**src/rtl/mem_stage.sv**
```systemverilog
// Memory pipeline stage: forwards ALU results, issues aligned loads/stores
// on a request/ack data bus, and reports misaligned or timed-out accesses.
module mem_stage #(
  parameter int unsigned TIMEOUT = 255
) (
  input  logic        clk,
  input  logic        reset_n,
  input  logic        ex_valid,
  output logic        ex_ready,
  input  logic        ex_flush,
  input  logic [31:0] ex_alu_result,
  input  logic [31:0] ex_rs2,
  input  logic        ex_mem_read,
  input  logic        ex_mem_write,
  input  logic [1:0]  ex_size,
  input  logic        ex_sign,
  input  logic [4:0]  ex_rd,
  input  logic        ex_reg_write,
  output logic        dmem_req,
  output logic        dmem_we,
  output logic [31:0] dmem_addr,
  output logic [31:0] dmem_wdata,
  output logic [3:0]  dmem_be,
  input  logic [31:0] dmem_rdata,
  input  logic        dmem_ack,
  output logic        wb_valid,
  output logic [4:0]  wb_rd,
  output logic        wb_reg_write,
  output logic [31:0] wb_data,
  output logic        mem_err
);

  typedef enum logic {IDLE = 1'b0, WAIT = 1'b1} state_t;

  // Last WAIT cycle index before the access is declared timed out
  localparam logic [7:0] LAST_WAIT = 8'(TIMEOUT - 1);

  state_t      state;
  logic [7:0]  wait_cnt;
  logic [1:0]  r_off;
  logic [1:0]  r_size;
  logic        r_sign;
  logic        r_reg_write;
  logic [4:0]  r_rd;

  logic        accept;
  logic        is_mem;
  logic        misaligned;
  logic [3:0]  be_next;
  logic [31:0] wdata_next;
  logic [31:0] ld_shifted;
  logic [31:0] ld_data;

  assign ex_ready = (state == IDLE);

  // Acceptance and alignment decode of the presented instruction
  always_comb begin
    accept = ex_valid && ex_ready && !ex_flush;
    is_mem = ex_mem_read || ex_mem_write;
    case (ex_size)
      2'b00:   misaligned = 1'b0;
      2'b01:   misaligned = ex_alu_result[0];
      2'b10:   misaligned = (ex_alu_result[1:0] != 2'b00);
      default: misaligned = 1'b1;
    endcase
  end

  // Lane-replicated store data and byte enables; loads enable all lanes
  always_comb begin
    case (ex_size)
      2'b00: begin
        wdata_next = {4{ex_rs2[7:0]}};
        be_next    = 4'b0001 << ex_alu_result[1:0];
      end
      2'b01: begin
        wdata_next = {2{ex_rs2[15:0]}};
        be_next    = 4'b0011 << ex_alu_result[1:0];
      end
      default: begin
        wdata_next = ex_rs2;
        be_next    = 4'b1111;
      end
    endcase
    if (!ex_mem_write) be_next = 4'b1111;
  end

  // Load alignment and extension from the latched access attributes
  always_comb begin
    ld_shifted = dmem_rdata >> {r_off, 3'b000};
    case (r_size)
      2'b00:   ld_data = r_sign ? {24'h0, ld_shifted[7:0]}
                                : {{24{ld_shifted[7]}}, ld_shifted[7:0]};
      2'b01:   ld_data = r_sign ? {16'h0, ld_shifted[15:0]}
                                : {{16{ld_shifted[15]}}, ld_shifted[15:0]};
      default: ld_data = ld_shifted;
    endcase
  end

  // Stage FSM with registered bus and writeback outputs
  always_ff @(posedge clk or negedge reset_n) begin
    if (!reset_n) begin
      state        <= IDLE;
      wait_cnt     <= '0;
      r_off        <= '0;
      r_size       <= '0;
      r_sign       <= 1'b0;
      r_reg_write  <= 1'b0;
      r_rd         <= '0;
      dmem_req     <= 1'b0;
      dmem_we      <= 1'b0;
      dmem_addr    <= '0;
      dmem_wdata   <= '0;
      dmem_be      <= '0;
      wb_valid     <= 1'b0;
      wb_rd        <= '0;
      wb_reg_write <= 1'b0;
      wb_data      <= '0;
      mem_err      <= 1'b0;
    end else begin
      wb_valid <= 1'b0;
      mem_err  <= 1'b0;
      case (state)
        IDLE: begin
          if (accept) begin
            if (!is_mem) begin
              wb_valid     <= 1'b1;
              wb_rd        <= ex_rd;
              wb_reg_write <= ex_reg_write;
              wb_data      <= ex_alu_result;
            end else if (misaligned) begin
              wb_valid     <= 1'b1;
              mem_err      <= 1'b1;
              wb_rd        <= ex_rd;
              wb_reg_write <= 1'b0;
              wb_data      <= '0;
            end else begin
              state       <= WAIT;
              wait_cnt    <= '0;
              dmem_req    <= 1'b1;
              dmem_we     <= ex_mem_write;
              dmem_addr   <= {ex_alu_result[31:2], 2'b00};
              dmem_wdata  <= wdata_next;
              dmem_be     <= be_next;
              r_off       <= ex_alu_result[1:0];
              r_size      <= ex_size;
              r_sign      <= ex_sign;
              r_rd        <= ex_rd;
              r_reg_write <= ex_reg_write;
            end
          end
        end
        WAIT: begin
          // An ack on the final allowed cycle still completes the access
          if (dmem_ack) begin
            state    <= IDLE;
            dmem_req <= 1'b0;
            wb_valid <= 1'b1;
            wb_rd    <= r_rd;
            if (dmem_we) begin
              wb_reg_write <= 1'b0;
              wb_data      <= '0;
            end else begin
              wb_reg_write <= r_reg_write;
              wb_data      <= ld_data;
            end
          end else if (wait_cnt == LAST_WAIT) begin
            state        <= IDLE;
            dmem_req     <= 1'b0;
            wb_valid     <= 1'b1;
            mem_err      <= 1'b1;
            wb_rd        <= r_rd;
            wb_reg_write <= 1'b0;
            wb_data      <= '0;
          end else begin
            wait_cnt <= wait_cnt + 8'd1;
          end
        end
        default: state <= IDLE;
      endcase
    end
  end

endmodule

```
**config.mk**
```make
export PLATFORM = ihp-sg13g2
export DESIGN_NAME = mem_stage
export DESIGN_NICKNAME = d
export VERILOG_FILES = /design/src/rtl/mem_stage.sv
export SDC_FILE = /design/constraint.sdc
export NUM_CORES = 1
export LEC_CHECK = 0
export BUFFER_PORTS_ARGS = -buffer_cell sg13g2_buf_2
export CORE_MARGIN = 20
export CORE_UTILIZATION = 45
export DETAILED_ROUTE_END_ITERATION = 8
export GPL_TIMING_DRIVEN = 0
export PLACE_DENSITY = 0.77
export SLEW_MARGIN = 5
export SYNTH_ARGS = -nofsm -noshare
export SYNTH_HDL_FRONTEND = slang
export SYNTH_SLANG_ARGS = --single-unit
```
**constraint.sdc**
```tcl
create_clock -name clk -period 3.7 [get_ports clk]
set_clock_uncertainty 0.05 [all_clocks]
set_input_delay 0.185 -clock clk [delete_from_list [all_inputs] [get_ports clk]]
set_output_delay 0.185 -clock clk [all_outputs]
set_load 0.01 [all_outputs]
```
==> flow_metrics.env, run 1 <==
export IMPL_cts_tree="built"
export IMPL_synth_cell_area_sq_um=11900
export IMPL_hold_buffers=53
export IMPL_worst_slew_pin_slew_ns=0.382
export IMPL_cts_inserted_buffers=49
export IMPL_ys_seq_area_share_pct=52.7
export IMPL_dr_pass1_iters=5
export IMPL_final_nets=1155
export IMPL_yosys_area_top_type="dfrbpq_1"
export IMPL_worstPathArrival_ns=2.20
export IMPL_pwr_share_seq_pct=46.5
export IMPL_dp_slack_ns=1.62
export IMPL_cp_data_required_time_ns=3.89
export IMPL_violations="fanout limit"
export IMPL_grt_pass1_wl_um=51200
export IMPL_final_cells=1041
export IMPL_synth_seq_cells=128
export IMPL_initial_core_util_pct=46.2
export IMPL_multiInputGateArea_sq_um=4920
export IMPL_drt_wl_total_um=34600
export IMPL_r2r_worst_path_cells=12
export IMPL_tns_ns=0
export IMPL_finalCoreUtilization_pct=65.0
export IMPL_drt_initial_drc_count=389
export IMPL_p_sw_mw=1.19
export IMPL_avgSynthCellArea_sq_um=18.2
export IMPL_syn_inst=654
export IMPL_area_delta_synth_final_pct=40.7
export IMPL_status="finished with violations"
export IMPL_holdPathEnd="dmem_wdata[28]$_DFFE_PN0P_"
export IMPL_reg2reg_slack_ns=1.69
export IMPL_synthTopCellsByCount="dfrbpq_1 (128), a21oi_1 (92), mux2_1 (84)"
export IMPL_setup_violations=0
export IMPL_coreArea_sq_um=25800
export IMPL_reg2reg_to="wb_data[7]$_DFFE_PN0P_"
export IMPL_drv_fanout=1
export IMPL_fill_cells=1221
export IMPL_grt_start_max_net_pins=17
export IMPL_route_detailed_drc=0
export IMPL_final_max_slew_viol_count=0
export IMPL_place_congestion=0.630
export IMPL_hold_viol_final=0
export IMPL_crit_path_start_kind="flop"
export IMPL_overflow=0
export IMPL_vdd_drop_max_v=0.00587
export IMPL_ys_types=32
export IMPL_routed_via_density=6.21
export IMPL_grt_total_usage_pct=11.0
export IMPL_min_path_type="input port to flop"
export IMPL_yosysWarnings=1
export IMPL_rsz0062_at_grt="false"
export IMPL_ys_flop_type="dfrbpq_1"
export IMPL_ant_nets=0
export IMPL_placed_area_sq_um=14400
export IMPL_drv_cap=0
export IMPL_p_per_area_nw_per_um2=318
export IMPL_clk_pin_slew_ns=0.02
export IMPL_place_hpwl_um=26600
export IMPL_clock_fmax_ghz=0.498
export IMPL_io_pins=223
export IMPL_p_comb_share_pct=19.8
export IMPL_yosys_area_top_type_share_pct=52.7
export IMPL_numPortBuffers=218
export IMPL_dp_cells=938
export IMPL_h_tree_depth=5
export IMPL_clock_power_share_pct=33.7
export IMPL_vias=6468
export IMPL_cts_sinks=128
export IMPL_power_leakage_nw=719
export IMPL_antenna_found_initial=0
export IMPL_rows=42
export IMPL_cts_buffer_depth=3
export IMPL_postCtsSetupBuffers=0
export IMPL_antenna_cells=0
export IMPL_synth_most_common_cell="dfrbpq_1"
export IMPL_wl_per_cell_um=33.2
export IMPL_r2r_start="wait_cnt[0]$_DFFE_PN0P_"
export IMPL_min_period_over_period_pct=54.3
export IMPL_cts_root_buf="buf_8"
export IMPL_min_from="ex_rs2[28]"
export IMPL_slew_headroom_pct=84.8
export IMPL_taps=0
export IMPL_insertion_delay_ns=0.37
export IMPL_crit_type="flop to flop"
export IMPL_setup_ws_ns=1.69
export IMPL_end_kind="flop"
export IMPL_die_x_um=203
export IMPL_finalPower_mw=5.33
export IMPL_holdPathStages=3
export IMPL_final_seq_area_sq_um=6270
export IMPL_cp_max_fo=8
export IMPL_swShare_pct=22.3
export IMPL_final_layout_size_suffix_gt1_share_pct=29.2
export IMPL_die_area_sq_um=41100
export IMPL_period_needed_ns=2.01
export IMPL_grt_pass1_vias=6682
export IMPL_internal_power_mw=4.14
export IMPL_holdWs_ns=0.0105
export IMPL_die_height_um=203
export IMPL_cts_resized=0
export IMPL_synth_area_leaders="dfrbpq_1 (53%), mux2_1 (13%), a21oi_1 (7.0%)"
export IMPL_fin_area_sq_um=16800
power by group through the flow:
stage	registers, mW	clock network (mW)	logic [mW]
floorplan	2.52	0	0.469
global placement	2.48	0	0.963
detailed placement	2.48	0	1.01
CTS	2.47	1.81	1.05
global route	2.50	1.88	1.14
finish	2.47	1.80	1.06
layer usage:
metal	routed length, um	GRT usage, %
Metal2	16800	26.2
Metal3	16400	18.6
Metal4	1340	0.0856
Metal5	24	0
critical path, cell delays in order (launching register included):
cell and delay [ns]:
dfrbpq_1 0.17, buf_2 0.08, buf_1 0.13, nor2b_1 0.10, nand4_1 0.13, buf_4 0.12, a221oi_1 0.23, buf_8 0.16
buf_16 0.08, buf_1 0.22, buf_8 0.14, buf_1 0.18, a21oi_1 0.10
flip-flops by register name, indices dropped and copies added (netlist names):
signal,cells
r_rd,5
wb_valid,1
r_sign,1
wb_reg_write,1
r_off,2
dmem_req,1
state,1
wb_rd,5
dmem_wdata,32
wait_cnt,8
wb_data,32
r_size,2
r_reg_write,1
mem_err,1
dmem_be,4
dmem_we,1
dmem_addr,30
cell usage in the layout (no fill, tap or decap), types with 4 or more instances in the layout:
cell,n
buf_2,236
dfrbpq_1,128
a21oi_1,92
buf_1,87
mux2_1,84
o21ai_1,54
dlygate4sd3_1,54
nand2_1,50
a22oi_1,44
nor2_1,42
buf_8,41
and2_1,32
buf_16,17
inv_1,15
nor2b_1,14
nand2b_1,13
nor3_1,6
buf_4,5
nand3_1,5
nand4_1,4
how the worst max path moves through the flow:
stage          slack [ns]  depth (start not counted)                   endpoint               startpoint
2_1_floorplan        2.27                          9    wb_data[16]$_DFFE_PN0P_  wait_cnt[1]$_DFFE_PN0P_
3_3_place_gp         1.60                          1  dmem_addr[13]$_DFFE_PN0P_                  reset_n
3_5_place_dp         1.62                         13     wb_data[8]$_DFFE_PN0P_               ex_size[1]
4_1_cts              1.67                         12     wb_data[8]$_DFFE_PN0P_  wait_cnt[0]$_DFFE_PN0P_
5_1_grt              1.55                         12    wb_data[12]$_DFFE_PN0P_  wait_cnt[0]$_DFFE_PN0P_
6_report             1.69                         12     wb_data[7]$_DFFE_PN0P_  wait_cnt[0]$_DFFE_PN0P_
final cells by class:
| type | count | share of cell area, % |
|---|---|---|
| flip-flops and latches | 128 | 37.4 |
| multi-input cells | 455 | 29.3 |
| repair buffers | 337 | 19.9 |
| clock buffers | 49 | 8.98 |
| plain buffers | 54 | 3.76 |
| inverters | 16 | 0.531 |
| tie cells | 2 | 0.0866 |
cells by family after synthesis:
family          Yosys count  synth area share [%]
buf+inv                  70                  6.03
flops                   128                  52.7
compound gates          194                  15.6
simple gates            176                  12.6
mux                      85                  13.1
other cells               1                0.0609
(Power assumes the default switching activity.)
==> run 2: changes to the inputs <==
==> constraint.sdc (replaced) <==
create_clock -name clk -period 2 [get_ports clk]
set_clock_uncertainty 0.05 [all_clocks]
set_input_delay 0.1 -clock clk [delete_from_list [all_inputs] [get_ports clk]]
set_output_delay 0.1 -clock clk [all_outputs]
set_load 0.01 [all_outputs]
==> run 2 against run 1 <==
Sequential power up 85%. Non-clock buffer count up 33. Clock power up 85%. Largest power group unchanged. Critical path depth unchanged. Register-to-register slack worse by 1.5 ns. Highest routed layer unchanged. Via count up 3.5%. Count of clock-buffer cells in the layout unchanged. Global-route usage up 0.49 points. Combinational power up 91%. Critical endpoint unchanged. Cell area up 3.2%. The run still ends with fanout limit unresolved.
==> flow_metrics.env, run 2 (synthesis results as in run 1) <==
export IMPL_min_period_over_period_pct=91.8
export IMPL_cts_root_buf="buf_8"
export IMPL_vias=6697
export IMPL_crit_path_start_kind="flop"
export IMPL_cpMostUsedCell="buf_2"
export IMPL_place_congestion=0.630
export IMPL_grt_total_usage_pct=11.5
export IMPL_rsz0062_at_grt="false"
export IMPL_drv_fanout=1
export IMPL_hold_viol_final=0
export IMPL_grt_start_max_net_pins=17
export IMPL_io_pins=223
export IMPL_setup_violations=0
export IMPL_p_per_area_nw_per_um2=574
export IMPL_cp_data_required_time_ns=2.19
export IMPL_die_area_sq_um=41100
export IMPL_routed_via_density=6.24
export IMPL_antenna_cells=0
export IMPL_reg2reg_to="wb_data[7]$_DFFE_PN0P_"
export IMPL_clock_fmax_ghz=0.545
export IMPL_final_layout_size_suffix_gt1_share_pct=28.5
export IMPL_worstPathArrival_ns=2.03
export IMPL_holdWs_ns=0.0444
export IMPL_violations="fanout limit"
export IMPL_reg2reg_slack_ns=0.16
export IMPL_coreArea_sq_um=25800
export IMPL_die_height_um=203
export IMPL_r2r_worst_path_cells=12
export IMPL_crit_type="flop to flop"
export IMPL_taps=0
export IMPL_wl_per_cell_um=33.6
export IMPL_cts_tree="built"
export IMPL_tns_ns=0
export IMPL_grt_pass1_vias=6917
export IMPL_holdPathEnd="wb_data[31]$_DFFE_PN0P_"
export IMPL_finalCoreUtilization_pct=67.2
export IMPL_rows=42
export IMPL_insertion_delay_ns=0.37
export IMPL_power_leakage_nw=704
export IMPL_status="finished with violations"
export IMPL_drv_cap=0
export IMPL_final_cell_mix="buf_2 (238), dfrbpq_1 (128), a21oi_1 (92)"
export IMPL_route_detailed_drc=0
export IMPL_min_path_type="input port to flop"
export IMPL_vdd_drop_max_v=0.0108
export IMPL_end_kind="flop"
export IMPL_holdPathStages=4
export IMPL_final_max_slew_viol_count=0
export IMPL_postCtsSetupBuffers=0
export IMPL_cts_sinks=128
export IMPL_final_nets=1188
export IMPL_area_delta_synth_final_pct=45.2
export IMPL_cts_inserted_buffers=49
export IMPL_final_common_cell="buf_2"
export IMPL_cp_slowest_cell="a221oi_1"
export IMPL_reg_top3="dmem_wdata (32), wb_data (32), dmem_addr (30)"
export IMPL_cts_buffer_depth=3
export IMPL_critical_path_max_stage_delay_ns=0.23
export IMPL_worst_slew_pin_slew_ns=0.386
export IMPL_ant_nets=0
export IMPL_overflow=0
export IMPL_cp_max_fo=8
export IMPL_antenna_found_initial=0
export IMPL_crit_path_cell_trace="buf_2, buf_1, nor2b_1, nand4_1, buf_4, a221oi_1, buf_8, buf_16, buf_2, buf_8, buf_2, a21oi_1"
export IMPL_drt_wl_total_um=36100
export IMPL_period_needed_ns=1.84
export IMPL_clk_pin_slew_ns=0.02
export IMPL_dr_pass1_iters=5
export IMPL_grt_pass1_wl_um=53400
export IMPL_numPortBuffers=218
export IMPL_h_tree_depth=5
export IMPL_die_x_um=203
export IMPL_min_from="dmem_rdata[31]"
export IMPL_place_hpwl_um=26600
export IMPL_cp_startpoint="wait_cnt[0]$_DFFE_PN0P_"
export IMPL_slew_headroom_pct=84.6
export IMPL_drt_initial_drc_count=400
export IMPL_initial_core_util_pct=46.2
export IMPL_dp_cells=938
export IMPL_r2r_start="wait_cnt[0]$_DFFE_PN0P_"
export IMPL_final_cells=1074
run 2: cell type report:
| cell class | instances | area, sq um |
|---|---|---|
| fill | 1146 | 8460 |
| sequential | 128 | 6270 |
| multi-input combinational | 455 | 4920 |
| timing repair buffer | 370 | 3870 |
| clock buffer | 49 | 1500 |
| buffer | 54 | 630 |
| inverter | 16 | 88.9 |
| tie | 2 | 14.5 |
run 2: timing repair:
item | in CTS | in global routing
hold buffers | 87 | 0
pin swaps | 0 | 1
gates resized for setup | 1 | 1
endpoints found under the setup margin | 7 | 7
hold endpoints to repair | 115 | 0
cloned | 0 | 0
run 2: worst max-delay path: cells and delay by family, from the launching register on:
kind / cells / cell delay, ns
AND/OR/NAND/NOR: 2 / 0.24
flip-flops: 1 / 0.17
AO/OA/AOI/OAI: 2 / 0.31
buffers and inverters: 8 / 0.96
run 2: worst max-delay path by stage:
stage                                            to  slack, ns
final                        wb_data[7]$_DFFE_PN0P_       0.16
after global placement    dmem_addr[13]$_DFFE_PN0P_      -0.02
after CTS                    wb_data[8]$_DFFE_PN0P_       0.08
after global routing        wb_data[12]$_DFFE_PN0P_       0.06
after detailed placement     wb_data[8]$_DFFE_PN0P_     -0.002
after floorplan             wb_data[16]$_DFFE_PN0P_       0.57
run 2: report_power, final:
group,internal (mW),switching [mW]
Combinational,1.00,1.01
Sequential,4.33,0.249
Clock,2.37,0.960
run 2: per-layer routing:
metal | share of wire, % | vias up | track usage (%) | wire length, um
Metal2 | 49 | 3143 | 27.8 | 17700
Metal5 | 0.16 | - | 0 | 56
Metal1 | - | 3249 | - | -
Metal3 | 46 | 297 | 18.8 | 16500
Metal4 | 5.1 | 8 | 0.449 | 1850
run 2: metrics by stage:
| stage | cell area [sq um] | total power [mW] | worst slack [ns] |
|---|---|---|---|
| final | 17300 | 9.92 | 0.165 |
| after global routing | 17300 | 10.3 | 0.0634 |
| after CTS | 17300 | 9.91 | 0.0815 |
| after detailed placement | 14400 | 6.46 | -0.00207 |
| after global placement | 13900 | 6.37 | -0.0174 |
| after floorplan | 11900 | 5.52 | 0.572 |
==> run 3: changes to the inputs <==
--- a/config.mk
+++ b/config.mk
@@ -10,6 +10,7 @@
 export CORE_UTILIZATION = 45
 export DETAILED_ROUTE_END_ITERATION = 8
 export GPL_TIMING_DRIVEN = 0
+export HOLD_SLACK_MARGIN = 0.15
 export PLACE_DENSITY = 0.77
 export SLEW_MARGIN = 5
 export SYNTH_ARGS = -nofsm -noshare
==> run 3 against run 2 <==
Global-route usage rose by 0.81 points. Non-clock buffer count rose by 54. Die area did not move. Maximum frequency is 4.0% lower. Clock power barely moved. Largest power group unchanged. Sequential share of layout area shrank 1.7 points. Via count rose by 7.2%. Count of clock-buffer cells in the layout stayed put. Highest routed layer unchanged. The flow still finishes with violations (fanout limit). Cell area is 4.9% higher. Setup slack worse by 0.076 ns. Final cell count up 5.0%. Sequential cell count did not move.
==> flow_metrics.env, run 3 (synthesis results as in run 1) <==
export IMPL_p_per_area_nw_per_um2=559
export IMPL_die_x_um=203
export IMPL_dp_cells=938
export IMPL_vdd_drop_max_v=0.0108
export IMPL_place_congestion=0.630
export IMPL_min_from="dmem_rdata[13]"
export IMPL_area_delta_synth_final_pct=52.3
export IMPL_r2r_start="wait_cnt[1]$_DFFE_PN0P_"
export IMPL_dp_slack_ns=-0.00207
export IMPL_status="finished with violations"
export IMPL_wl_metal3_um=17000
export IMPL_violations="fanout limit"
export IMPL_holdWs_ns=0.153
export IMPL_taps=0
export IMPL_r2r_worst_path_cells=10
export IMPL_final_common_cell="buf_2"
export IMPL_rsz0062_at_grt="false"
export IMPL_routed_wl_metal4_um=2230
export IMPL_cts_sinks=128
export IMPL_die_height_um=203
export IMPL_crit_path_start_kind="flop"
export IMPL_wl_metal2_um=19400
export IMPL_worstPathArrival_ns=2.11
export IMPL_crit_type="flop to flop"
export IMPL_vias=7178
export IMPL_drv_fanout=1
export IMPL_cp_slowest_cell="dlygate4sd3_1"
export IMPL_grt_start_max_net_pins=17
export IMPL_route_detailed_drc=0
export IMPL_antenna_cells=0
export IMPL_cts_inserted_buffers=49
export IMPL_final_layout_size_suffix_gt1_share_pct=27.7
export IMPL_cts_buffer_depth=3
export IMPL_io_pins=223
export IMPL_grt_pass1_wl_um=57100
export IMPL_final_max_slew_viol_count=0
export IMPL_cpMostUsedCell="buf_8"
export IMPL_cp_startpoint="wait_cnt[1]$_DFFE_PN0P_"
export IMPL_drv_cap=0
export IMPL_h_tree_depth=5
export IMPL_setup_ws_ns=0.0885
export IMPL_critical_path_max_stage_delay_ns=0.38
export IMPL_final_cells=1128
export IMPL_hold_viol_final=0
export IMPL_end_kind="flop"
export IMPL_fill_cells=1093
export IMPL_drt_wl_total_um=38600
export IMPL_insertion_delay_ns=0.37
export IMPL_period_needed_ns=1.91
export IMPL_ant_nets=0
export IMPL_overflow=0
export IMPL_coreArea_sq_um=25800
export IMPL_crit_path_cell_trace="buf_8, and4_2, nand4_1, buf_4, a221oi_1, buf_8, buf_16, mux2_1, o21ai_1, dlygate4sd3_1"
export IMPL_clk_pin_slew_ns=0.02
export IMPL_worst_slew_pin_slew_ns=0.385
export IMPL_reg2reg_to="wb_data[17]$_DFFE_PN0P_"
export IMPL_rows=42
export IMPL_place_hpwl_um=26600
export IMPL_finalPower_mw=10.1
export IMPL_cp_max_fo=7
export IMPL_cts_root_buf="buf_8"
export IMPL_reg_top3="dmem_wdata (32), wb_data (32), dmem_addr (30)"
export IMPL_slew_headroom_pct=84.6
export IMPL_min_path_type="input port to flop"
export IMPL_antenna_found_initial=0
export IMPL_initial_core_util_pct=46.2
export IMPL_reg2reg_slack_ns=0.09
export IMPL_drt_initial_drc_count=564
export IMPL_grt_pass1_vias=7184
export IMPL_min_period_over_period_pct=95.6
export IMPL_wl_per_cell_um=34.3
export IMPL_die_area_sq_um=41100
export IMPL_final_cell_mix="buf_2 (243), dlygate4sd3_1 (135), dfrbpq_1 (128)"
export IMPL_grt_total_usage_pct=12.3
export IMPL_cts_tree="built"
export IMPL_power_leakage_nw=668
export IMPL_holdPathStages=5
export IMPL_routed_via_density=6.36
export IMPL_numPortBuffers=218
export IMPL_cp_data_required_time_ns=2.20
export IMPL_final_nets=1242
export IMPL_clock_fmax_ghz=0.523
export IMPL_tns_ns=0
export IMPL_dr_pass1_iters=5
export IMPL_setup_violations=0
export IMPL_holdPathEnd="wb_data[5]$_DFFE_PN0P_"
-- run 3: area by class of cell --
cell class	instances	area (sq um)	area share, %
flip-flops and latches	128	6270	34.6
multi-input cells	455	4920	27.1
repair buffers	424	4710	26.0
clock buffers	49	1500	8.29
plain buffers	54	630	3.47
inverters	16	88.9	0.490
tie cells	2	14.5	0.0800
-- run 3: repair_timing --
item,CTS,global route
pin swaps,0,2
gates resized for setup,1,7
endpoints found under the setup margin,7,31
hold buffers,135,0
hold endpoints to repair,121,0
cloned,0,0
setup buffers,0,6
-- run 3: layer usage --
layer | vias up | part of all wire (%) | track usage, %
Metal5 | - | 0.17 | 0
Metal3 | 401 | 44 | 19.2
Metal1 | 3362 | - | -
Metal2 | 3406 | 50 | 31.0
Metal4 | 9 | 5.8 | 0.428
-- run 3: power by group --
group          switching (mW)  total [mW]  internal [mW]
registers               0.255        4.59           4.33
logic                    1.06        2.21           1.15
clock network           0.977        3.34           2.37
total                    2.29        10.1           7.85
-- run 3: metrics by stage --
| stage | instance area, sq um | utilization, % |
|---|---|---|
| CTS | 18100 | 70.2 |
| global placement | 13900 | 54.0 |
| detailed placement | 14400 | 55.8 |
| floorplan | 11900 | - |
| global route | 18100 | 70.4 |
| finish | 18100 | 70.4 |
-- run 3: worst max-delay path: cells and delay by family (launching register included) --
kind / cells / cell delay, ns
AND/OR/NAND/NOR: 2 / 0.33
flip-flops: 1 / 0.19
multiplexers: 1 / 0.15
AO/OA/AOI/OAI: 2 / 0.27
buffers and inverters: 5 / 0.81
-- run 3: worst max path at each step --
| stage | endpoint | slack (ns) |
|---|---|---|
| global route | wb_data[17]$_DFFE_PN0P_ | 0.02 |
| floorplan | wb_data[16]$_DFFE_PN0P_ | 0.57 |
| finish | wb_data[17]$_DFFE_PN0P_ | 0.09 |
| detailed placement | wb_data[8]$_DFFE_PN0P_ | -0.002 |
| CTS | wb_data[14]$_DFFE_PN0P_ | 0.03 |
| global placement | dmem_addr[13]$_DFFE_PN0P_ | -0.02 |
